The PDK used here is ASAP7 with modified .lib files: the timing, capacitance and power values were changed, while the .lef, .gds and wire RC files are unchanged. All results below are for the modified .lib, and differ from what the original PDK gives.

==> config.mk <==
export PLATFORM = asap7
export DESIGN_NAME = axi_lite_master_flat
export DESIGN_NICKNAME = d
export VERILOG_FILES = /design/src/rtl/axi_lite_master_if.sv /design/src/rtl/axi_lite_master.sv /design/src/flat_wrapper.sv
export SDC_FILE = /design/constraint.sdc
export NUM_CORES = 1
export LEC_CHECK = 0
export ABC_CLOCK_PERIOD_IN_PS = 260
export BC_NLDM_LIB_FILES = /design/modified/asap7sc7p5t_AO_RVT_FF_nldm_211120.lib /design/modified/asap7sc7p5t_INVBUF_RVT_FF_nldm_220122.lib /design/modified/asap7sc7p5t_OA_RVT_FF_nldm_211120.lib /design/modified/asap7sc7p5t_SIMPLE_RVT_FF_nldm_211120.lib /design/modified/asap7sc7p5t_SEQ_RVT_FF_nldm_220123.lib
export BUFFER_PORTS_ARGS = -buffer_cell BUFx2_ASAP7_75t_R
export CAP_MARGIN = 30
export CELL_PAD_IN_SITES_DETAIL_PLACEMENT = 1
export CELL_PAD_IN_SITES_GLOBAL_PLACEMENT = 1
export CORE_ASPECT_RATIO = 1.2
export CORE_MARGIN = 1
export CORE_UTILIZATION = 41
export CORNER = BC
export CTS_CLUSTER_SIZE = 25
export DETAILED_ROUTE_END_ITERATION = 8
export PLACE_DENSITY = 0.8
export SLEW_MARGIN = 20
export SYNTH_ARGS = -nofsm -noshare
export SYNTH_HDL_FRONTEND = slang
export SYNTH_SLANG_ARGS = --single-unit
==> constraint.sdc <==
# times in ps, capacitances in fF
create_clock -name axi_clk -period 260 [get_ports axi_clk]
set_input_delay 0 -clock axi_clk [delete_from_list [all_inputs] [get_ports axi_clk]]
set_output_delay 0 -clock axi_clk [all_outputs]
set_load 1 [all_outputs]
==> src/rtl/axi_lite_master_if.sv <==
// AXI4-Lite channel bundle (AW/W/B/AR/R) shared by an initiator and a register-block slave.
interface axi_lite_master_if #(
  parameter int ADDR_W = 32
);
  logic [ADDR_W-1:0] awaddr;
  logic              awvalid;
  logic              awready;
  logic [31:0]       wdata;
  logic [3:0]        wstrb;
  logic              wvalid;
  logic              wready;
  logic [1:0]        bresp;
  logic              bvalid;
  logic              bready;
  logic [ADDR_W-1:0] araddr;
  logic              arvalid;
  logic              arready;
  logic [31:0]       rdata;
  logic [1:0]        rresp;
  logic              rvalid;
  logic              rready;

  modport master (
    output awaddr, awvalid, wdata, wstrb, wvalid, bready, araddr, arvalid, rready,
    input  awready, wready, bresp, bvalid, arready, rdata, rresp, rvalid
  );

  modport slave (
    input  awaddr, awvalid, wdata, wstrb, wvalid, bready, araddr, arvalid, rready,
    output awready, wready, bresp, bvalid, arready, rdata, rresp, rvalid
  );
endinterface

==> src/rtl/axi_lite_master.sv <==
// Single-outstanding AXI4-Lite initiator: one local request in, one AXI transaction out,
// one response back, with a watchdog that flags slaves stalling a channel.
module axi_lite_master #(
  parameter int ADDR_W         = 32,
  parameter int TIMEOUT_CYCLES = 256
) (
  input  logic              axi_clk,
  input  logic              axi_reset,
  input  logic              req_valid,
  output logic              req_ready,
  input  logic              req_write,
  input  logic [ADDR_W-1:0] req_addr,
  input  logic [31:0]       req_wdata,
  input  logic [3:0]        req_wstrb,
  output logic              resp_valid,
  input  logic              resp_ready,
  output logic              resp_write,
  output logic [31:0]       resp_rdata,
  output logic [1:0]        resp_code,
  output logic              busy,
  output logic              timeout_err,
  axi_lite_master_if.master axi
);

  typedef enum logic [2:0] {IDLE, WR, WR_RESP, RD_ADDR, RD_DATA, RESP} state_t;

  localparam int            WD_W    = (TIMEOUT_CYCLES > 2) ? $clog2(TIMEOUT_CYCLES) : 1;
  localparam logic [WD_W-1:0] WD_LAST = WD_W'(TIMEOUT_CYCLES - 1);

  state_t          state;
  logic [WD_W-1:0] wdog;
  logic            axi_hs;
  logic            wd_active;

  assign axi_hs = (axi.awvalid & axi.awready) | (axi.wvalid & axi.wready) |
                  (axi.bvalid & axi.bready) | (axi.arvalid & axi.arready) |
                  (axi.rvalid & axi.rready);
  assign wd_active = (state == WR) || (state == WR_RESP) ||
                     (state == RD_ADDR) || (state == RD_DATA);

  always_ff @(posedge axi_clk or posedge axi_reset) begin
    if (axi_reset) begin
      state       <= IDLE;
      wdog        <= '0;
      req_ready   <= 1'b0;
      resp_valid  <= 1'b0;
      resp_write  <= 1'b0;
      resp_rdata  <= '0;
      resp_code   <= '0;
      busy        <= 1'b0;
      timeout_err <= 1'b0;
      axi.awaddr  <= '0;
      axi.awvalid <= 1'b0;
      axi.wdata   <= '0;
      axi.wstrb   <= '0;
      axi.wvalid  <= 1'b0;
      axi.bready  <= 1'b0;
      axi.araddr  <= '0;
      axi.arvalid <= 1'b0;
      axi.rready  <= 1'b0;
    end else begin
      timeout_err <= 1'b0;
      case (state)
        IDLE: begin
          if (req_ready && req_valid) begin
            req_ready  <= 1'b0;
            busy       <= 1'b1;
            resp_write <= req_write;
            if (req_write) begin
              axi.awaddr  <= req_addr;
              axi.wdata   <= req_wdata;
              axi.wstrb   <= req_wstrb;
              axi.awvalid <= 1'b1;
              axi.wvalid  <= 1'b1;
              state       <= WR;
            end else begin
              axi.araddr  <= req_addr;
              axi.arvalid <= 1'b1;
              state       <= RD_ADDR;
            end
          end else begin
            req_ready <= 1'b1;
          end
        end
        WR: begin
          // AW and W retire independently; a channel with valid low has already completed.
          if (axi.awvalid && axi.awready) axi.awvalid <= 1'b0;
          if (axi.wvalid && axi.wready) axi.wvalid <= 1'b0;
          if ((!axi.awvalid || axi.awready) && (!axi.wvalid || axi.wready)) begin
            axi.bready <= 1'b1;
            state      <= WR_RESP;
          end
        end
        WR_RESP: begin
          if (axi.bvalid && axi.bready) begin
            resp_code  <= axi.bresp;
            resp_rdata <= '0;
            resp_valid <= 1'b1;
            axi.bready <= 1'b0;
            state      <= RESP;
          end
        end
        RD_ADDR: begin
          if (axi.arvalid && axi.arready) begin
            axi.arvalid <= 1'b0;
            axi.rready  <= 1'b1;
            state       <= RD_DATA;
          end
        end
        RD_DATA: begin
          if (axi.rvalid && axi.rready) begin
            resp_rdata <= axi.rdata;
            resp_code  <= axi.rresp;
            resp_valid <= 1'b1;
            axi.rready <= 1'b0;
            state      <= RESP;
          end
        end
        RESP: begin
          if (resp_valid && resp_ready) begin
            resp_valid <= 1'b0;
            busy       <= 1'b0;
            req_ready  <= 1'b1;
            state      <= IDLE;
          end
        end
        default: state <= IDLE;
      endcase

      // Watchdog only observes; it never touches a valid or the state.
      if (TIMEOUT_CYCLES == 0 || !wd_active || axi_hs) begin
        wdog <= '0;
      end else if (wdog == WD_LAST) begin
        wdog        <= '0;
        timeout_err <= 1'b1;
      end else begin
        wdog <= wdog + WD_W'(1);
      end
    end
  end

endmodule
==> src/flat_wrapper.sv <==
// flat-port wrapper written by rule: the top's interface ports become plain ports
module axi_lite_master_flat 
#(
  parameter int ADDR_W         = 32,
  parameter int TIMEOUT_CYCLES = 256
)
  (axi_clk, axi_reset, req_valid, req_ready, req_write, req_addr, req_wdata, req_wstrb, resp_valid, resp_ready, resp_write, resp_rdata, resp_code, busy, timeout_err, axi_awaddr, axi_awvalid, axi_wdata, axi_wstrb, axi_wvalid, axi_bready, axi_araddr, axi_arvalid, axi_rready, axi_awready, axi_wready, axi_bresp, axi_bvalid, axi_arready, axi_rdata, axi_rresp, axi_rvalid);
  axi_lite_master_if #(.ADDR_W(ADDR_W)) axi_i ();
  input  logic axi_clk;
  input  logic axi_reset;
  input  logic req_valid;
  output logic req_ready;
  input  logic req_write;
  input  logic [ADDR_W-1:0] req_addr;
  input  logic [31:0] req_wdata;
  input  logic [3:0] req_wstrb;
  output logic resp_valid;
  input  logic resp_ready;
  output logic resp_write;
  output logic [31:0] resp_rdata;
  output logic [1:0] resp_code;
  output logic busy;
  output logic timeout_err;
  output wire logic [$bits(axi_i.awaddr)-1:0] axi_awaddr;
  output wire logic [$bits(axi_i.awvalid)-1:0] axi_awvalid;
  output wire logic [$bits(axi_i.wdata)-1:0] axi_wdata;
  output wire logic [$bits(axi_i.wstrb)-1:0] axi_wstrb;
  output wire logic [$bits(axi_i.wvalid)-1:0] axi_wvalid;
  output wire logic [$bits(axi_i.bready)-1:0] axi_bready;
  output wire logic [$bits(axi_i.araddr)-1:0] axi_araddr;
  output wire logic [$bits(axi_i.arvalid)-1:0] axi_arvalid;
  output wire logic [$bits(axi_i.rready)-1:0] axi_rready;
  input wire logic [$bits(axi_i.awready)-1:0] axi_awready;
  input wire logic [$bits(axi_i.wready)-1:0] axi_wready;
  input wire logic [$bits(axi_i.bresp)-1:0] axi_bresp;
  input wire logic [$bits(axi_i.bvalid)-1:0] axi_bvalid;
  input wire logic [$bits(axi_i.arready)-1:0] axi_arready;
  input wire logic [$bits(axi_i.rdata)-1:0] axi_rdata;
  input wire logic [$bits(axi_i.rresp)-1:0] axi_rresp;
  input wire logic [$bits(axi_i.rvalid)-1:0] axi_rvalid;
  assign axi_awaddr = axi_i.awaddr;
  assign axi_awvalid = axi_i.awvalid;
  assign axi_wdata = axi_i.wdata;
  assign axi_wstrb = axi_i.wstrb;
  assign axi_wvalid = axi_i.wvalid;
  assign axi_bready = axi_i.bready;
  assign axi_araddr = axi_i.araddr;
  assign axi_arvalid = axi_i.arvalid;
  assign axi_rready = axi_i.rready;
  assign axi_i.awready = axi_awready;
  assign axi_i.wready = axi_wready;
  assign axi_i.bresp = axi_bresp;
  assign axi_i.bvalid = axi_bvalid;
  assign axi_i.arready = axi_arready;
  assign axi_i.rdata = axi_rdata;
  assign axi_i.rresp = axi_rresp;
  assign axi_i.rvalid = axi_rvalid;
  axi_lite_master #(.ADDR_W(ADDR_W), .TIMEOUT_CYCLES(TIMEOUT_CYCLES)) u_core (.axi_clk(axi_clk), .axi_reset(axi_reset), .req_valid(req_valid), .req_ready(req_ready), .req_write(req_write), .req_addr(req_addr), .req_wdata(req_wdata), .req_wstrb(req_wstrb), .resp_valid(resp_valid), .resp_ready(resp_ready), .resp_write(resp_write), .resp_rdata(resp_rdata), .resp_code(resp_code), .busy(busy), .timeout_err(timeout_err), .axi(axi_i));
endmodule
==> asap7_excerpts/config.mk <==
# Excerpt of asap7/config.mk
# A value set with ?= is a default, which the design's own settings replace.
export DONT_USE_CELLS          = *x1p*_ASAP7* *xp*_ASAP7*
export DONT_USE_CELLS          += SDF* ICG*
export PLACE_DENSITY ?= 0.60
export MIN_ROUTING_LAYER       ?= M2
export MIN_CLK_ROUTING_LAYER   ?= M4
export MAX_ROUTING_LAYER       ?= M7
==> asap7_excerpts/tech.lef <==
# Excerpt of asap7/lef/asap7_tech_1x_201209.lef
LAYER M1
  TYPE ROUTING ;
  DIRECTION VERTICAL ;
  PITCH 0.036 ;
  WIDTH 0.018 ;
END M1
LAYER M2
  TYPE ROUTING ;
  DIRECTION HORIZONTAL ;
  WIDTH 0.018 ;
  PITCH 0.045 0.036 ;
END M2
LAYER M3
  TYPE ROUTING ;
  DIRECTION VERTICAL ;
  PITCH 0.036 ;
  WIDTH 0.018 ;
END M3
LAYER M4
  TYPE ROUTING ;
  DIRECTION HORIZONTAL ;
  PITCH 0.048 ;
  WIDTH 0.024 ;
END M4
LAYER M5
  TYPE ROUTING ;
  DIRECTION VERTICAL ;
  PITCH 0.048 ;
  WIDTH 0.024 ;
END M5
LAYER M6
  TYPE ROUTING ;
  DIRECTION HORIZONTAL ;
  PITCH 0.064 ;
  WIDTH 0.032 ;
END M6
LAYER M7
  TYPE ROUTING ;
  DIRECTION VERTICAL ;
  PITCH 0.064 ;
  WIDTH 0.032 ;
  TYPE ROUTING ;
  DIRECTION VERTICAL ;
END M7
# Excerpt of asap7/lef/asap7sc7p5t_28_R_1x_220121a.lef
SITE asap7sc7p5t
  CLASS CORE ;
  SIZE 0.054 BY 0.270 ;
END asap7sc7p5t
==> asap7_excerpts/setRC.tcl <==
# Excerpt of asap7/setRC.tcl
# kohm/um and fF/um, for estimates until the routed wires are extracted.
set_layer_rc -layer M2 -resistance 4.62311E-02 -capacitance 1.84542E-01
set_layer_rc -layer M3 -resistance 3.63251E-02 -capacitance 1.53955E-01
set_layer_rc -layer M4 -resistance 2.03083E-02 -capacitance 1.89434E-01
set_layer_rc -layer M5 -resistance 1.93005E-02 -capacitance 1.71593E-01
set_layer_rc -layer M6 -resistance 1.18619E-02 -capacitance 1.76146E-01
set_layer_rc -layer M7 -resistance 1.25311E-02 -capacitance 1.47030E-01
set_wire_rc -signal -resistance 3.23151E-02 -capacitance 1.73323E-01
set_wire_rc -clock -resistance 5.13971E-02 -capacitance 1.44549E-01
==> asap7_excerpts/modified/cells.lib <==
/* modified .lib (not the original values) */
/* An excerpt, not the whole library; the values are the modified ones that the flow read. It holds,
   for a selection of cell families, the type with the most instances after synthesis. It also
   covers part of the worst setup path after layout. Delay tables are given for some arcs of that
   path, cut to the rows and columns near its slews and loads. Where several tables fit an arc's
   edges, the slowest sets its delay; tables that set no delay on this path are left out. The other
   tables are samples, cut to their first index points. All files have the units and conditions of
   the first. Other cells, attributes and tables are omitted. */
/* /design/modified/asap7sc7p5t_AO_RVT_FF_nldm_211120.lib (modified) */
library (asap7sc7p5t_AO_RVT_FF_nldm_211120) {
  delay_model : table_lookup;
  capacitive_load_unit (1,ff);
  leakage_power_unit : "1pW";
  time_unit : "1ps";
  voltage_unit : "1V";
  nom_voltage : 0.77;
  lu_table_template (delay_template_7x7_x1) {
    variable_1 : input_net_transition;
    variable_2 : total_output_net_capacitance;
  }
  cell (AO21x2_ASAP7_75t_R) {
    area : 0.10206;
    leakage_power () {
      value : 51.8866;
    }
    pin (Y) {
      direction : output;
      function : "(A1 * A2) + (B)";
      timing () {
        related_pin : "A1";
        timing_sense : positive_unate;
        timing_type : combinational;
        cell_rise (delay_template_7x7_x1) {
          index_1 ("5, 10");
          index_2 ("1.44, 2.88");
          values ( \
            "10.936, 12.7837", \
            "11.6123, 13.4597" \
          );
        }
      }
    }
    pin (A1) {
      direction : input;
      capacitance : 0.59485;
    }
    pin (A2) {
      direction : input;
      capacitance : 0.610136;
    }
    pin (B) {
      direction : input;
      capacitance : 0.610379;
    }
  }
}
/* /design/modified/asap7sc7p5t_INVBUF_RVT_FF_nldm_220122.lib (modified) */
library (asap7sc7p5t_INVBUF_RVT_FF_nldm_211120) {
  lu_table_template (delay_template_7x7_x1) {
    variable_1 : input_net_transition;
    variable_2 : total_output_net_capacitance;
  }
  cell (BUFx2_ASAP7_75t_R) {
    area : 0.0729;
    leakage_power () {
      value : 66.1037;
    }
    pin (Y) {
      direction : output;
      function : "A";
      timing () {
        related_pin : "A";
        timing_sense : positive_unate;
        timing_type : combinational;
        cell_rise (delay_template_7x7_x1) {
          index_1 ("5, 10");
          index_2 ("1.44, 2.88");
          values ( \
            "9.11143, 10.7535", \
            "10.2062, 11.8441" \
          );
        }
      }
    }
    pin (A) {
      direction : input;
      capacitance : 0.703991;
    }
  }
  cell (INVx1_ASAP7_75t_R) {
    area : 0.04374;
    leakage_power () {
      value : 22.8313;
    }
    pin (Y) {
      direction : output;
      function : "!A";
      timing () {
        related_pin : "A";
        timing_sense : negative_unate;
        timing_type : combinational;
        cell_fall (delay_template_7x7_x1) {
          index_1 ("40, 80, 160");
          index_2 ("1.44, 2.88");
          values ( \
            "9.37202, 13.4599", \
            "11.898, 17.2951", \
            "14.8355, 22.0773" \
          );
        }
      }
    }
    pin (A) {
      direction : input;
      capacitance : 0.663205;
    }
  }
}
/* /design/modified/asap7sc7p5t_OA_RVT_FF_nldm_211120.lib (modified) */
library (asap7sc7p5t_OA_RVT_FF_nldm_211120) {
  lu_table_template (delay_template_7x7_x1) {
    variable_1 : input_net_transition;
    variable_2 : total_output_net_capacitance;
  }
  power_lut_template (power_template_7x7_x1) {
    variable_1 : input_transition_time;
    variable_2 : total_output_net_capacitance;
  }
  cell (OA21x2_ASAP7_75t_R) {
    area : 0.10206;
    leakage_power () {
      value : 71.0358;
    }
    pin (Y) {
      direction : output;
      function : "(A1 * B) + (A2 * B)";
      timing () {
        related_pin : "B";
        timing_sense : positive_unate;
        timing_type : combinational;
        when : "(A1 * !A2)";
        cell_rise (delay_template_7x7_x1) {
          index_1 ("5, 10, 20");
          index_2 ("1.44, 2.88");
          values ( \
            "13.6253, 15.7681", \
            "14.3965, 16.5379", \
            "15.9025, 18.0409" \
          );
        }
      }
      internal_power () {
        related_pin : "B";
        when : "(!A1 * A2)";
        rise_power (power_template_7x7_x1) {
          index_1 ("5, 10, 20");
          index_2 ("1.44, 2.88, 5.76");
          values ( \
            "0.316173, 0.330805, 0.34711", \
            "0.307582, 0.321242, 0.338414", \
            "0.300656, 0.310432, 0.316453" \
          );
        }
      }
    }
    pin (A1) {
      direction : input;
      capacitance : 0.735845;
    }
    pin (A2) {
      direction : input;
      capacitance : 0.771703;
    }
    pin (B) {
      direction : input;
      capacitance : 0.757222;
    }
  }
}
/* /design/modified/asap7sc7p5t_SIMPLE_RVT_FF_nldm_211120.lib (modified) */
library (asap7sc7p5t_SIMPLE_RVT_FF_nldm_250407) {
  lu_table_template (delay_template_7x7) {
    variable_1 : input_net_transition;
    variable_2 : total_output_net_capacitance;
  }
  power_lut_template (power_template_7x7) {
    variable_1 : input_transition_time;
    variable_2 : total_output_net_capacitance;
  }
  cell (AND3x1_ASAP7_75t_R) {
    area : 0.08748;
    cell_leakage_power : 49.0065;
    leakage_power () {
      value : 49.0065;
    }
    pin (Y) {
      direction : output;
      function : "(A * B * C)";
      timing () {
        related_pin : "A";
        timing_sense : positive_unate;
        timing_type : combinational;
        cell_rise (delay_template_7x7) {
          index_1 ("5, 10");
          index_2 ("0.72, 1.44");
          values ( \
            "15.2327, 17.7084", \
            "16.4471, 18.909" \
          );
        }
      }
    }
    pin (A) {
      direction : input;
      capacitance : 0.653322;
    }
    pin (B) {
      direction : input;
      capacitance : 0.612447;
    }
    pin (C) {
      direction : input;
      capacitance : 0.645417;
    }
  }
  cell (NAND2x1_ASAP7_75t_R) {
    area : 0.08748;
    cell_leakage_power : 28.4789;
    leakage_power () {
      value : 28.4789;
    }
    pin (Y) {
      direction : output;
      function : "(!A) + (!B)";
      timing () {
        related_pin : "B";
        timing_sense : negative_unate;
        timing_type : combinational;
        cell_rise (delay_template_7x7) {
          index_1 ("20, 40, 80");
          index_2 ("0.72, 1.44");
          values ( \
            "6.02772, 7.704", \
            "7.99782, 10.194", \
            "10.9498, 13.8415" \
          );
        }
      }
      internal_power () {
        related_pin : "B";
        rise_power (power_template_7x7) {
          index_1 ("5, 10, 20");
          index_2 ("0.72, 1.44, 2.88");
          values ( \
            "0.271942, 0.29732, 0.320541", \
            "0.248027, 0.270045, 0.295656", \
            "0.239572, 0.252744, 0.270416" \
          );
        }
      }
    }
    pin (A) {
      direction : input;
      capacitance : 0.927923;
    }
    pin (B) {
      direction : input;
      capacitance : 0.929273;
    }
  }
  cell (NOR2x1_ASAP7_75t_R) {
    area : 0.08748;
    cell_leakage_power : 18.3492;
    leakage_power () {
      value : 18.3492;
    }
    pin (Y) {
      direction : output;
      function : "(!A * !B)";
      timing () {
        related_pin : "A";
        timing_sense : negative_unate;
        timing_type : combinational;
        cell_rise (delay_template_7x7) {
          index_1 ("5, 10");
          index_2 ("0.72, 1.44, 2.88");
          values ( \
            "4.05001, 5.1776, 7.38302", \
            "4.77748, 5.94106, 8.15752" \
          );
        }
      }
    }
    pin (A) {
      direction : input;
      capacitance : 0.936918;
    }
    pin (B) {
      direction : input;
      capacitance : 0.949603;
    }
  }
  cell (OR2x6_ASAP7_75t_R) {
    area : 0.17496;
    pin (Y) {
      direction : output;
      function : "(A) + (B)";
      timing () {
        related_pin : "B";
        timing_sense : positive_unate;
        timing_type : combinational;
        cell_fall (delay_template_7x7) {
          index_1 ("40, 80");
          index_2 ("46.08, 92.16, 184.32");
          values ( \
            "27.4401, 38.3345, 59.8431", \
            "31.0552, 42.0055, 63.4976" \
          );
        }
      }
    }
    pin (A) {
      direction : input;
      capacitance : 1.35781;
    }
    pin (B) {
      direction : input;
      capacitance : 1.35202;
    }
  }
  cell (OR3x1_ASAP7_75t_R) {
    area : 0.08748;
    cell_leakage_power : 29.1227;
    leakage_power () {
      value : 29.1227;
    }
    pin (Y) {
      direction : output;
      function : "(A) + (B) + (C)";
    }
    pin (A) {
      direction : input;
      capacitance : 0.797508;
    }
    pin (B) {
      direction : input;
      capacitance : 0.748088;
    }
    pin (C) {
      direction : input;
      capacitance : 0.788447;
    }
  }
  cell (TIEHIx1_ASAP7_75t_R) {
    area : 0.04374;
    cell_leakage_power : 0.56215;
    leakage_power () {
      value : 0.56215;
    }
    pin (H) {
      direction : output;
      function : "1";
    }
  }
  cell (XNOR2x2_ASAP7_75t_R) {
    area : 0.16038;
    cell_leakage_power : 66.377;
    leakage_power () {
      value : 66.377;
    }
    pin (Y) {
      direction : output;
      function : "(A * B) + (!A * !B)";
      timing () {
        related_pin : "A";
        timing_sense : non_unate;
        timing_type : combinational;
        cell_rise (delay_template_7x7) {
          index_1 ("5, 10, 20");
          index_2 ("1.44, 2.88");
          values ( \
            "16.5882, 18.4022", \
            "17.5126, 19.3308", \
            "19.1303, 20.9462" \
          );
        }
      }
    }
    pin (A) {
      direction : input;
      capacitance : 0.963194;
    }
    pin (B) {
      direction : input;
      capacitance : 0.902763;
    }
  }
}
/* /design/modified/asap7sc7p5t_SEQ_RVT_FF_nldm_220123.lib (modified) */
library (asap7sc7p5t_SEQ_RVT_FF_nldm_220123) {
  lu_table_template (delay_template_7x7) {
    variable_1 : input_net_transition;
    variable_2 : total_output_net_capacitance;
  }
  power_lut_template (passive_power_template_7x1) {
    variable_1 : input_transition_time;
  }
  cell (DFFASRHQNx1_ASAP7_75t_R) {
    area : 0.37908;
    leakage_power () {
      value : 133.47;
    }
    pin (QN) {
      direction : output;
      function : "IQN";
      timing () {
        related_pin : "CLK";
        timing_sense : non_unate;
        timing_type : rising_edge;
        cell_rise (delay_template_7x7) {
          index_1 ("10, 20");
          index_2 ("5.76, 11.52, 23.04");
          values ( \
            "46.5826, 59.9476, 84.8289", \
            "48.7783, 62.1383, 87.0199" \
          );
        }
      }
    }
    pin (CLK) {
      direction : input;
      capacitance : 0.477994;
      internal_power () {
        when : "(!D * !RESETN * !SETN * !QN)";
        rise_power (passive_power_template_7x1) {
          index_1 ("5, 10, 20");
          values ( \
            "0.55527, 0.547236, 0.539454" \
          );
        }
      }
    }
    pin (D) {
      direction : input;
      capacitance : 0.592258;
    }
    pin (RESETN) {
      direction : input;
      capacitance : 0.762764;
    }
    pin (SETN) {
      direction : input;
      capacitance : 1.10624;
    }
    ff (IQN,IQNN) {
      clear : "!SETN";
      clocked_on : "CLK";
      next_state : "!D";
      preset : "!RESETN";
    }
  }
}
(results with the modified .lib)
Word level (Yosys, flattened, before mapping)
Index checks and enable logic that the tools add are counted.

Muxes and demuxes: 43. Bitwise logic cells: 10. Eq/ne operators: 16. Add/sub/neg operators: 1. Reduce and logical (&&, ||, !) cells: 38.

Operators with widths (number): $mux W32 (2); $pmux W32 S2 (1); $mux W1 (19); $mux W3 (6); $pmux W3 S6 (1); $reduce_and A3 Y1 (6); $mux W8 (2); $ne A2 B2 Y1 const B (8); $reduce_and A4 Y1 (4); $pmux W1 S2 (7); $reduce_bool A2 Y1 (6); $add A8 B1 Y8 const B (1); $eq A8 B8 Y1 const B (1); $logic_and A1 B1 Y1 (8); $eq A3 B2 Y1 const B (2); $eq A3 B3 Y1 const B (2); $logic_or A1 B1 Y1 (6); $mux W2 (3); $reduce_and A6 Y1 (1); $and A1 B1 Y1 (5); $ne A2 B1 Y1 const B (2); $or A1 B1 Y1 (4); $pmux W2 S2 (1); $reduce_and A2 Y1 (2); 6 further kinds (8).

Input bits: 114. Flip-flop bits (word level): 155. Logic and storage cells: 126. Output and inout port bits: 144.

Depth between registers and ports, before layout
Depth in word-level cells: 7. Depth in mapped cells: 9. Gate-level depth less buffers: 5.

Worst setup path before layout
OpenSTA, ideal clock, no wires.

Path type: register to register. Start: register u_core.state[1]. End: register u_core.resp_rdata[10]. Stages on the path, launching flop included: 7. Required time: 248.3 ps. Path buffers: 1. Library setup time: 11.7 ps. Path slack: 101.7 ps. Clock period less this slack: 158.3 ps. Arrival time: 146.6 ps. Cells stage by stage: DFFASRHQNx1 > INVx4 > AND4x2 > OA21x2 > BUFx6f > AND3x1 > AO21x2.

Word-level cells in the longest chain between the ends: 3. Elaborated cells between the ends (all ways): 7. Classes of those cells: eq/ne: 4; mux: 1; reduce/logical: 2.

RTL lines: start, declared (RTL line axi_lite_master.sv:30) `state_t state;`; start signal, assigned (RTL line axi_lite_master.sv:43) `state <= IDLE;`; start signal, assigned (RTL line axi_lite_master.sv:75) `state <= WR;`; start signal, assigned (RTL line axi_lite_master.sv:79) `state <= RD_ADDR;`; $eq A3 B2 Y1 / $eq A3 B3 Y1 (equally long branches) (RTL line axi_lite_master.sv:63) `case (state)`; $ne A2 B2 Y1 (no source line) / $reduce_bool A2 Y1 (equally long branches); $reduce_and A3 Y1 (no source line); end signal, assigned (RTL line axi_lite_master.sv:112) `resp_rdata <= axi.rdata;`; end, declared (RTL line axi_lite_master.sv:18) `output logic [31:0] resp_rdata,`.

Several ways; a longest one is shown, not always the timed one. A chain may end at the register's enable or synchronous reset.

Final worst setup path
Start: register u_core.state[2]. End: register u_core.axi.awaddr[2] (netlist name).

Word-level cells in the longest chain between the ends: 2.

RTL lines (RTL line): $logic_not A3 Y1 (axi_lite_master.sv:63); $reduce_and A3 Y1 (no source line).

No other way between the ends.

Use of the excerpt's cells after synthesis
Instances and area: DFFASRHQNx1 (number 155, total area 58.757 sq um); INVx1 (number 148, total area 6.474 sq um); OA21x2 (number 105, total area 10.716 sq um); NAND2x1 (number 80, total area 6.998 sq um); AND3x1 (number 44, total area 3.849 sq um); OR3x1 (number 38, total area 3.324 sq um); AO21x2 (number 28, total area 2.858 sq um); BUFx2 (number 16, total area 1.166 sq um); XNOR2x2 (number 2, total area 0.321 sq um); NOR2x1 (number 2, total area 0.175 sq um); OR2x6 (number 1, total area 0.175 sq um); TIEHIx1 (number 1, total area 0.044 sq um); types not in the excerpt (20) (number 76, total area 8.690 sq um); total (number 696, total area 103.547 sq um).

Slew, load and delay along the final worst setup path
With extracted wires. A load is pins plus wire; the timer also models wire resistance, so a delay can differ from the table's value at that load.

Path type: register to register. Clock arrival at the launching flip-flop: 49.5 ps.

Arc by arc: DFFASRHQNx1 (timing arc CLK -> QN, edges rise -> rise, input wire delay 0.0 ps, input slew 11.6 ps, fanout 14, load capacitance 14.37 fF, cell delay 65.6 ps); INVx1 (timing arc A -> Y, edges rise -> fall, input wire delay 1.9 ps, input slew 78.2 ps, fanout 3, load capacitance 2.60 fF, cell delay 16.0 ps); OR4x1 (timing arc A -> Y, edges fall -> fall, input wire delay 0.2 ps, input slew 21.3 ps, fanout 11, load capacitance 13.05 fF, cell delay 32.0 ps); OR2x6 (timing arc B -> Y, edges fall -> fall, input wire delay 2.8 ps, input slew 46.2 ps, fanout 66, load capacitance 70.68 fF, cell delay 22.2 ps); BUFx3 (timing arc A -> Y, edges fall -> fall, input wire delay 19.0 ps, input slew 73.3 ps, fanout 22, load capacitance 22.47 fF, cell delay 28.9 ps); NAND2x1 (timing arc B -> Y, edges fall -> rise, input wire delay 6.1 ps, input slew 37.7 ps, fanout 1, load capacitance 1.33 fF, cell delay 9.5 ps); OA21x2 (timing arc B -> Y, edges rise -> rise, input wire delay 0.2 ps, input slew 10.8 ps, fanout 1, load capacitance 0.93 fF, cell delay 13.7 ps); BUFx2 (timing arc A -> Y, edges rise -> rise, input wire delay 0.1 ps, input slew 6.6 ps, fanout 1, load capacitance 0.95 fF, cell delay 8.9 ps).

Arrival time: 276.7 ps. Required time: 294.7 ps. Path slack: 18.0 ps.

(results with the modified .lib)
==> results.yml <==
timing:
  finalHoldViolCount: 0
  max_freq_mhz: 4133
  setup_viol: 0
  fin_skew_ps: 6.310
  drv_slew: 0
  slew_headroom_pct: 65.72
  grt_setup_unrepaired: "no"
  fin_crit_sh_pct: 93.07
  finalSetupTns_ps: 0
  period_needed_ps: 242.0
  max_slew.worst_pin.slew_ps: 109.7
floorplanning:
  rows: 64
  dieArea_um2: 320.4
  core_um2: 250.1
  die_w_um: 16.51
  die_h_um: 19.41
  start_util_pct: 41.41
  ios: 258
synth:
  syn-cell-area_um2: 103.5
  synth_seq_cells: 155
  dominantRegCellSynth: "DFFASRHQNx1"
  synth_area_leader_cell: "DFFASRHQNx1"
  synth_top_area_share_pct: 56.74
  ys_seq_area_share_pct: 56.74
  ys_async_sr_fraction_pct: 100.0
  synthDistinctLibCells: 32
  yosysMostFrequentCell: "DFFASRHQNx1"
  ys_warn_count: 1
  syn_inst: 696
  synth_common_cells: "DFFASRHQNx1, INVx1, OA21x2, NAND2x1, AND3x1"
  avgSynthCellArea_um2: 0.1488
  ys_top_cells_by_area: "DFFASRHQNx1, OA21x2, NAND2x1, INVx1, AND3x1"
routing:
  vias: 11290
  drt-initial-drc-count: 258
  drc: 0
  m2_length_um: 1328
  ant_nets: 0
  dr_wl_m3_um: 2632
  wl_m4_um: 493
  wl_um: 4682
  drt_pass1_iterations: 4
  drt-vias-per-instance: 6.371
  drt-wirelength-per-cell_um: 2.642
  dr.max_layer_used: "M5"
setup_path:
  critPathMaxFanout: 66
  crit_type: "register to register"
  required_ps: 295
  startpoint_type: "register"
  end_kind: "register"
  worst-endpoint-arrival_ps: 277
cts:
  htreeDepth: 4
  clk_latency_ps: 49
  cts-root-buf: "BUFx4"
  cts.sinks: 155
  cts_resized: 0
  clockBufferDepth: 2
  cts_buffers: 17
  cts_tree: "built"
  clkTransAtPathRegs_ps: 12
cells_and_area:
  nets: 1745
  drive_gt1_share_pct: 60.16
  area_growth_pct: 67.42
  postLayoutCoreUtil_pct: 69.32
  multi_input_area_um2: 34.19
  fillers: 2216
  seqCellArea_um2: 58.76
  antenna_cells: 0
global_route:
  grt-ovfl-total: 0
  grt_pass1_vias: 9045
  grt_max_degree: 67
  grt_pass1_wl_um: 4880
  grt_usage_pct: 12.13
flow_run:
  cap_viol_max_count: 0
power:
  cellPowerDensity_mw_per_mm2: 41930
  vdd_drop_max_v: 0.01146
  p_leak_uw: 0.06185
placed_design:
  portBuffers: 257
  gp_congestion: 0.5444
  post-dp-hpwl_um: 1868
status:
  status: "finished clean"
hold_path:
  hold_path.class: "input pin to register"
cells by family (layout without fill, tap and decap cells):
logic type             after synthesis  in the layout  synth area share (%)
flip-flops                         155            155                 56.74
XOR/XNOR                             4              4                0.6195
AND/OR/NAND/NOR                    188            188                 16.39
AO/OA/AOI/OAI                      159            159                 16.01
buffers and inverters              189            983                 10.19
other                                1            155               0.04224
worst paths after layout:
check / slack, ps / depth (start not counted) / end / from
worst max register to register: 18 / 7 / u_core.axi.awaddr[2] / u_core.state[2]
min in group asynchronous: 3 / 7 / u_core.wdog[0] / axi_reset
max in group asynchronous: 203 / 8 / u_core.axi.awaddr[14] / axi_reset
worst max-delay path: 18 / 7 / u_core.axi.awaddr[2] / u_core.state[2]
worst min register to register: 34 / 1 / u_core.resp_write / u_core.resp_write
worst min-delay path: 1 / 7 / u_core.resp_rdata[3] / axi_rdata[3]
critical path: stages, from the launching register on:
cell and delay (ps):
DFFASRHQNx1 66, INVx1 16, OR4x1 32, OR2x6 22, BUFx3 29, NAND2x1 9
OA21x2 14, BUFx2 9
layer usage:
| layer | GRT usage (%) | vias up |
|---|---|---|
| M7 | 0 | - |
| M6 | 0 | 0 |
| M5 | 3.654 | 0 |
| M4 | 5.489 | 189 |
| M3 | 26.14 | 1040 |
| M2 | 23.79 | 6164 |
| M1 | - | 3896 |
through the flow:
stage               instance area (um^2)  hold WS (ps)  worst slack, ps  total power, uW  instances
finish                             173.4         1.486            18.02             7269       1772
global route                       173.4        0.5833            20.80             7387       1772
CTS                                152.7        -32.54            44.51             6756       1488
detailed placement                 129.9         6.726            56.59             5219       1207
global placement                   129.9         6.279            58.39             5194       1207
floorplan                          110.3        -4.250            59.77             4379        850
cell type report:
| class | count | area share (%) |
|---|---|---|
| tie | 155 | 3.911 |
| clock buffer | 20 | 2.145 |
| tap | 128 | 2.153 |
| inverter | 152 | 3.894 |
| sequential | 155 | 33.89 |
| multi-input combinational | 351 | 19.72 |
| timing repair buffer | 799 | 33.78 |
| clock inverter | 12 | 0.5046 |
timing repair:
item / 4_1_cts / 5_1_grt
hold buffers: 249 / 284
setup buffers: 0 / 0
endpoints found under the setup margin: 0 / 0
endpoints found under the hold margin: 194 / 185
registers in the layout (all words and copies together) (netlist names):
signal	count
u_core.axi.araddr	32
u_core.axi.arvalid	1
u_core.axi.awaddr	32
u_core.axi.awvalid	1
u_core.axi.bready	1
u_core.axi.rready	1
u_core.axi.wdata	32
u_core.axi.wstrb	4
u_core.axi.wvalid	1
u_core.busy	1
u_core.req_ready	1
u_core.resp_code	2
u_core.resp_rdata	32
u_core.resp_valid	1
u_core.resp_write	1
u_core.state	3
u_core.timeout_err	1
u_core.wdog	8
layout by cell type (no fill, tap or decap), types with 16 or more instances in the layout:
| cell | instances |
|---|---|
| AND3x1 | 44 |
| AO21x2 | 28 |
| BUFx10 | 16 |
| BUFx2 | 790 |
| DFFASRHQNx1 | 155 |
| INVx1 | 150 |
| NAND2x1 | 80 |
| OA21x2 | 105 |
| OR3x1 | 38 |
| TIEHIx1 | 155 |
power breakdown:
| part | leakage (uW) | switching (uW) | total, uW | internal [uW] |
|---|---|---|---|---|
| sequential | 0.0127 | 310 | 2820 | 2510 |
| combinational | 0.0461 | 1190 | 3370 | 2180 |
| clock | 0.00306 | 389 | 1080 | 695 |
(Power assumes the default switching activity.)
